[src/rtl/ula_bits.sv]
// ula_bits: registered ALU built from WIDTH one-bit slices chained by a
// ripple carry (ADD) or ripple borrow (SUB). Logic operations drive the
// chain to zero so carry_out is only ever set by ADD or SUB.

// One bit of the ALU: result bit plus carry/borrow handed to the next slice.
module ula_bits_slice (
    input  logic       a,
    input  logic       b,
    input  logic       cin,
    input  logic [2:0] sel,
    output logic       r,
    output logic       cout
);

    // Per-bit operation and carry/borrow generation
    always_comb begin
        r    = 1'b0;
        cout = 1'b0;
        case (sel)
            3'b000: begin
                r    = a & b;
                cout = 1'b0;
            end
            3'b001: begin
                r    = a | b;
                cout = 1'b0;
            end
            3'b010: begin
                r    = ~a;
                cout = 1'b0;
            end
            3'b011: begin
                r    = ~(a & b);
                cout = 1'b0;
            end
            3'b100: begin
                // Full adder
                r    = a ^ b ^ cin;
                cout = (a & b) | (cin & (a ^ b));
            end
            3'b101: begin
                // Full subtractor: a - b - bin, borrow out when the bit underflows
                r    = a ^ b ^ cin;
                cout = (~a & b) | (~(a ^ b) & cin);
            end
            default: begin
                // Reserved codes produce zero on both outputs
                r    = 1'b0;
                cout = 1'b0;
            end
        endcase
    end

endmodule

module ula_bits #(
    parameter int WIDTH = 8
) (
    input  logic             clk,
    input  logic             rst,
    input  logic [WIDTH-1:0] A,
    input  logic [WIDTH-1:0] B,
    input  logic             carry_in,
    input  logic [2:0]       seletor,
    output logic [WIDTH-1:0] resultado,
    output logic             carry_out
);

    // chain_s[i] is the carry/borrow entering slice i; chain_s[WIDTH] leaves the MSB
    logic [WIDTH:0]   chain_s;
    logic [WIDTH-1:0] result_s;

    assign chain_s[0] = carry_in;

    genvar gi;
    generate
        for (gi = 0; gi < WIDTH; gi = gi + 1) begin : g_slice
            ula_bits_slice u_slice (
                .a    (A[gi]),
                .b    (B[gi]),
                .cin  (chain_s[gi]),
                .sel  (seletor),
                .r    (result_s[gi]),
                .cout (chain_s[gi+1])
            );
        end
    endgenerate

    // Output registers: capture the slice results each edge, cleared by reset
    always_ff @(posedge clk) begin
        if (rst) begin
            resultado <= {WIDTH{1'b0}};
            carry_out <= 1'b0;
        end else begin
            resultado <= result_s;
            carry_out <= chain_s[WIDTH];
        end
    end

endmodule

[config.mk]
export PLATFORM = ihp-sg13g2
export DESIGN_NAME = ula_bits
export DESIGN_NICKNAME = d
export VERILOG_FILES = /design/src/rtl/ula_bits.sv
export SDC_FILE = /design/constraint.sdc
export NUM_CORES = 1
export LEC_CHECK = 0
export BUFFER_PORTS_ARGS = -buffer_cell sg13g2_buf_2
export CAP_MARGIN = 10
export CORE_UTILIZATION = 52
export CTS_CLUSTER_DIAMETER = 200
export DETAILED_ROUTE_END_ITERATION = 6
export HOLD_SLACK_MARGIN = 0.05
export PLACE_DENSITY = 0.78
export SYNTH_ARGS = -nofsm -noshare
export SYNTH_HDL_FRONTEND = slang
export SYNTH_SLANG_ARGS = --single-unit
[constraint.sdc]
create_clock -name clk -period 1.25 [get_ports clk]
set_input_delay 0.125 -clock clk [delete_from_list [all_inputs] [get_ports clk]]
set_output_delay 0.125 -clock clk [all_outputs]
set_load 0.1 [all_outputs]
Yosys cells after proc, flatten, opt, wreduce, memory -nomap -nowiden
Cells that the tools add are included.
Widths: inputs -> output; s select.
{"block": "word_totals", "romBits": 0, "output_inout_bits": 9, "latch_bits": 0, "memories": 0, "ff_bits": 9, "in_bits": 22, "ramBits": 0, "elab_cells": 121}
{"block": "op_classes", "multipliers": 0, "div": 0, "n_reduce_logical": 2, "muxes": 16, "n_eq_ne": 5, "n_addsub": 0, "bitwise_logic": 96, "shift": 0, "order_cmp": 0}
{"operator": "$pmux 1 s5", "count": 8}
{"operator": "$and 1x1->1", "count": 32}
{"operator": "$not 1->1", "count": 24}
{"operator": "$or 1x1->1", "count": 24}
{"operator": "$pmux 1 s2", "count": 8}
{"operator": "$xor 1x1->1", "count": 16}
{"operator": "$eq 3x2->1 const B", "count": 2}
{"operator": "$eq 3x3->1 const B", "count": 2}
{"operator": "$eq 3x1->1 const B", "count": 1}
{"operator": "$logic_not 3->1", "count": 1}
{"operator": "$reduce_or 2->1", "count": 1}

Longest topological paths before layout
{"block": "depth", "ltp_word": 26, "ltp_mapped": 10, "depth_no_buf": 8}

By module
Synthesis repeated with hierarchy kept, for this count alone.
{"block": "unflattened", "cells_unflattened": 147, "hier_area_um2": 1821.4}
{"module": "ula_bits_slice", "seq_area_each_um2": 0.0, "area_per_inst_um2": 161.4, "instances": 8, "cells_each": 16}
{"module": "ula_bits", "seq_area_each_um2": 440.9, "area_per_inst_um2": 529.8, "instances": 1, "cells_each": 19}

Least setup slack after synthesis
Ideal clock, no wire load.
{"block": "synth_path", "path_type": "input to register", "startpoint": "input port A[0]", "endpoint": "register resultado[7]", "required_ps": 1131, "n_path_buf": 1, "path_slack_ps": -7, "arrival_time_ps": 1138, "path_stages": 9, "cell_sequence": "buf_8 > mux2_1 > nand3b_1 > nand4_1 > a221oi_1 > o21ai_1 > a22oi_1 > mux2_1 > or2_1"}
{"block": "synth_between", "elab_chain_cells": 25, "word_cells_on_any_way": 42}
{"element": "start: declaration", "line_no": "61", "rtl": "input logic [WIDTH-1:0] A,"}
{"element": "$xor 1x1->1", "line_no": "39, 44"}
{"element": "$not 1->1", "line_no": "44", "rtl": "cout = (~a & b) | (~(a ^ b) & cin);"}
{"element": "$and 1x1->1", "line_no": "44"}
{"element": "$or 1x1->1", "line_no": "44"}
{"element": "$pmux 1 s2 *", "line_no": "19", "rtl": "case (sel)"}
{"element": "$and 1x1->1 (on tied branches)", "line_no": "44, 39"}
{"element": "$or 1x1->1 (on tied branches)", "line_no": "44, 39"}
{"element": "$pmux 1 s2 *", "line_no": "19"}
{"element": "(+9 left out)"}
{"element": "$and 1x1->1 (on tied branches)", "line_no": "44, 39"}
{"element": "$or 1x1->1 (on tied branches)", "line_no": "44, 39"}
{"element": "$pmux 1 s2 *", "line_no": "19"}
{"element": "$and 1x1->1 (on tied branches)", "line_no": "44, 39"}
{"element": "$or 1x1->1 (on tied branches)", "line_no": "44, 39"}
{"element": "$pmux 1 s2 *", "line_no": "19"}
{"element": "$xor 1x1->1 *", "line_no": "38, 43"}
{"element": "$pmux 1 s5 *", "line_no": "19"}
{"element": "end signal: assignment", "line_no": "92", "rtl": "resultado <= {WIDTH{1'b0}};"}
{"element": "end signal: assignment", "line_no": "95", "rtl": "resultado <= result_s;"}
{"element": "end: declaration", "line_no": "65", "rtl": "output logic [WIDTH-1:0] resultado,"}
Every way passes the cells marked *; elsewhere a longest branch is shown, timed or not.
A chain may end at the register's enable or synchronous reset.

Final worst setup path
Ends and elaborated chain as after synthesis.

==> out/metrics.csv <==
stage,metric,value,unit
cells_and_area,fin_nets,313,
synth,avgSynthCellArea,12.0,sq um
setup_path,crit_fanout,4,
place,place_congestion,0.490,
setup_path,start_kind,input pin,
detailed_routing,metal4RoutedLength,491,um
sta,slew_violations,0,
synth,synth.distinct_cells,32,
floorplan,die_w,102,um
grt,grt_pass1_vias,1519,
grt,grt_max_degree,9,
worst_hold_path,hold_path_class,input pin to flip-flop,
cells_and_area,antennaDiodeCount,0,
setup_path,crit_required,1.29,ns
cts,htree_levels,1,
sta,max_freq,775,MHz
detailed_routing,ant_nets,0,
power_and_ir_drop,p_sw,0.000327,W
detailed_routing,wire_per_inst,19.1,um
power_and_ir_drop,ir_drop,0.00213,V
detailed_routing,vias,1691,
floorplan,core_area,4290,sq um
detailed_routing,vias_per_cell,5.83,
floorplan,taps,0,
sta,hold_viol,0,
grt,gr-usage-all-layers,6.85,%
detailed_routing,drt-pass1-iter-count,4,
synth,ys_top_cells_by_area,"dfrbpq_1 (19%), o21ai_1 (9.6%), a21oi_1 (8.4%)",
synth,synth_area,2360,sq um
sta,rsz0062_at_grt,yes,
detailed_routing,totalWireLength,5530,um
synth,ys_seq_area_share,18.7,%
power_and_ir_drop,combPwrFrac,45.8,%
floorplan,die_area,10500,sq um
power_and_ir_drop,clkPwrFrac,11.3,%
synth,ys_ff_latch,9,
cts,path_clk_slew,0.05,ns
status,outcome,"complete, but fails checks",
sta,period_share,103,%
power_and_ir_drop,power_frac_seq,43.0,%
grt,grt_pass1_wl,8540,um
grt,grt_overflow_total,0,
synth,syn_inst,197,
cells_and_area,drive_above_1_share,18.6,%
sta,whs,0.145,ns
power_and_ir_drop,switching_share,33.6,%
power_and_ir_drop,fin_total_pwr,0.000972,W
cells_and_area,fill_cells,235,
power_and_ir_drop,internal-power,0.000645,W
power_and_ir_drop,p_per_area,309,nW/um^2
place,port_buffers,30,
setup_path,cp-end-kind,flip-flop,
synth,synth_top_area_share,18.7,%
synth,yosys_warnings,1,
detailed_routing,wl_metal3,2240,um
sta,finalSetupTns,-0.0404,ns
cts,cts_tree,built,
synth,synthMostInstantiatedCell,o21ai_1,
synth,synth_common_cells,"o21ai_1 (25), a21oi_1 (22), nor2_1 (18), nand2_1 (17), nor3_1 (13)",
status,violations,negative setup slack,
synth,synth_top_area_cell,dfrbpq_1,
power_and_ir_drop,p_leak,85.7,nW
floorplan,start_util,55.1,%
floorplan,die_h,102,um
cells_and_area,syn2layout_area_growth,33.2,%
setup_path,cp.arrival,1.33,ns
cts,cts.root.buffer_cell,buf_2,
detailed_routing,drt-metal2-wl,2800,um
job,maxCapViolations,0,
place,dpl.hpwl,4250,um
sta,setup_ws,-0.0404,ns
floorplan,fp-row-count,17,
synth,synth_ff_type,dfrbpq_1,
sta,drv_fanout,0,
cts,cts_sinks,9,
detailed_routing,drtIter0Drc,126,
setup_path,worst-setup-path-type,input pin to flip-flop,
sta,worstMarginPinSlew,0.219,ns
cts,cts_buffers,3,
sta,period_minus_slack,1.29,ns
cts,clockBufferDepth,2,
floorplan,ios,31,
sta,setup_viol,1,
grt,antenna_found_initial,0,
sta,slew-limit-headroom,91.2,%
detailed_routing,post-route-drc-count,0,
-- power by group through the flow --
stage	sequential [W]	clock, W	combinational, W
global route	0.000418	0.000119	0.000486
CTS	0.000417	0.000113	0.000407
finish	0.000417	0.000110	0.000445
detailed placement	0.000424	0	0.000403
floorplan	0.000498	0	0.000213
global placement	0.000423	0	0.000398
-- repair_timing --
item / CTS / global route
setup endpoints to repair: 1 / 7
pin swaps: 1 / 15
gates resized for setup: 0 / 16
hold buffers: 0 / 0
setup buffers: 2 / 9
-- cell usage in the layout (no fill, tap or decap), types with 3 or more instances in the layout --
cell type,synthesis,routed
xnor2_1,4,4
nand2_1,17,17
nand3b_1,3,3
tiehi,1,9
a22oi_1,5,5
nor4_1,6,5
o21ai_1,25,25
nand3_1,5,5
nor2_1,18,18
nor3_1,13,10
nor2b_1,6,6
mux2_1,3,3
nor3_2,0,3
a21o_1,5,5
dfrbpq_1,9,9
inv_1,6,7
buf_2,1,35
and3_1,3,3
buf_1,2,55
nand2b_1,3,3
a21oi_1,22,21
and2_1,6,6
a221oi_1,4,4
xor2_1,9,9
-- through the flow --
stage | setup slack, ns | instances | area (sq um) | utilization, %
6_report | -0.0404 | 290 | 3150 | 73.5
3_5_place_dp | -0.197 | 276 | 2890 | 67.4
5_1_grt | -0.159 | 290 | 3150 | 73.5
2_1_floorplan | 0.00280 | 205 | 2420 | -
4_1_cts | 0.00971 | 282 | 2940 | 68.5
3_3_place_gp | -0.150 | 276 | 2890 | 67.4
-- sequential cells by signal, summed over array words and instances (netlist names) --
| signal | cells |
|---|---|
| carry_out | 1 |
| resultado | 8 |
-- cell families (layout without fill, tap and decap cells) --
| group | count (synthesis) | count (layout) | share of synthesized area, % |
|---|---|---|---|
| simple gates | 88 | 88 | 33.2 |
| compound gates | 61 | 61 | 25.5 |
| buf+inv | 20 | 105 | 10.4 |
| xor+xnor | 13 | 13 | 7.98 |
| flops | 9 | 9 | 18.7 |
| mux | 5 | 5 | 3.99 |
| other cells | 1 | 9 | 0.307 |
-- final timing paths --
path | depth (start not counted) | endpoint | slack (ns) | start
worst min-delay path | 2 | resultado[0] | 0.15 | rst
worst max-delay path | 10 | resultado[7] | -0.04 | A[0]
-- critical path, cell delays in order --
cell and delay, ns:
buf_16 0.05, mux2_1 0.15, nand3b_1 0.07, nand4_1 0.13, buf_2 0.12, a221oi_1 0.16, o21ai_1 0.12, a22oi_1 0.13
mux2_1 0.18, or2_1 0.11
-- layout make-up --
type / count / area [sq um] / share of cell area (%)
repair buffers: 93 / 856 / 27.2
inverters: 8 / 47.2 / 1.50
flip-flops and latches: 9 / 441 / 14.0
clock inverters: 1 / 5.44 / 0.173
multi-input cells: 167 / 1710 / 54.2
tie cells: 9 / 65.3 / 2.07
clock buffers: 3 / 27.2 / 0.864
-- per-layer routing --
layer	GRT usage [%]	share of wire, %	vias up
Metal4	0.280	8.9	0
Metal5	0	0	-
Metal2	18.4	51	734
Metal3	9.97	41	78
Metal1	-	-	879
(Power assumes the default switching activity.)
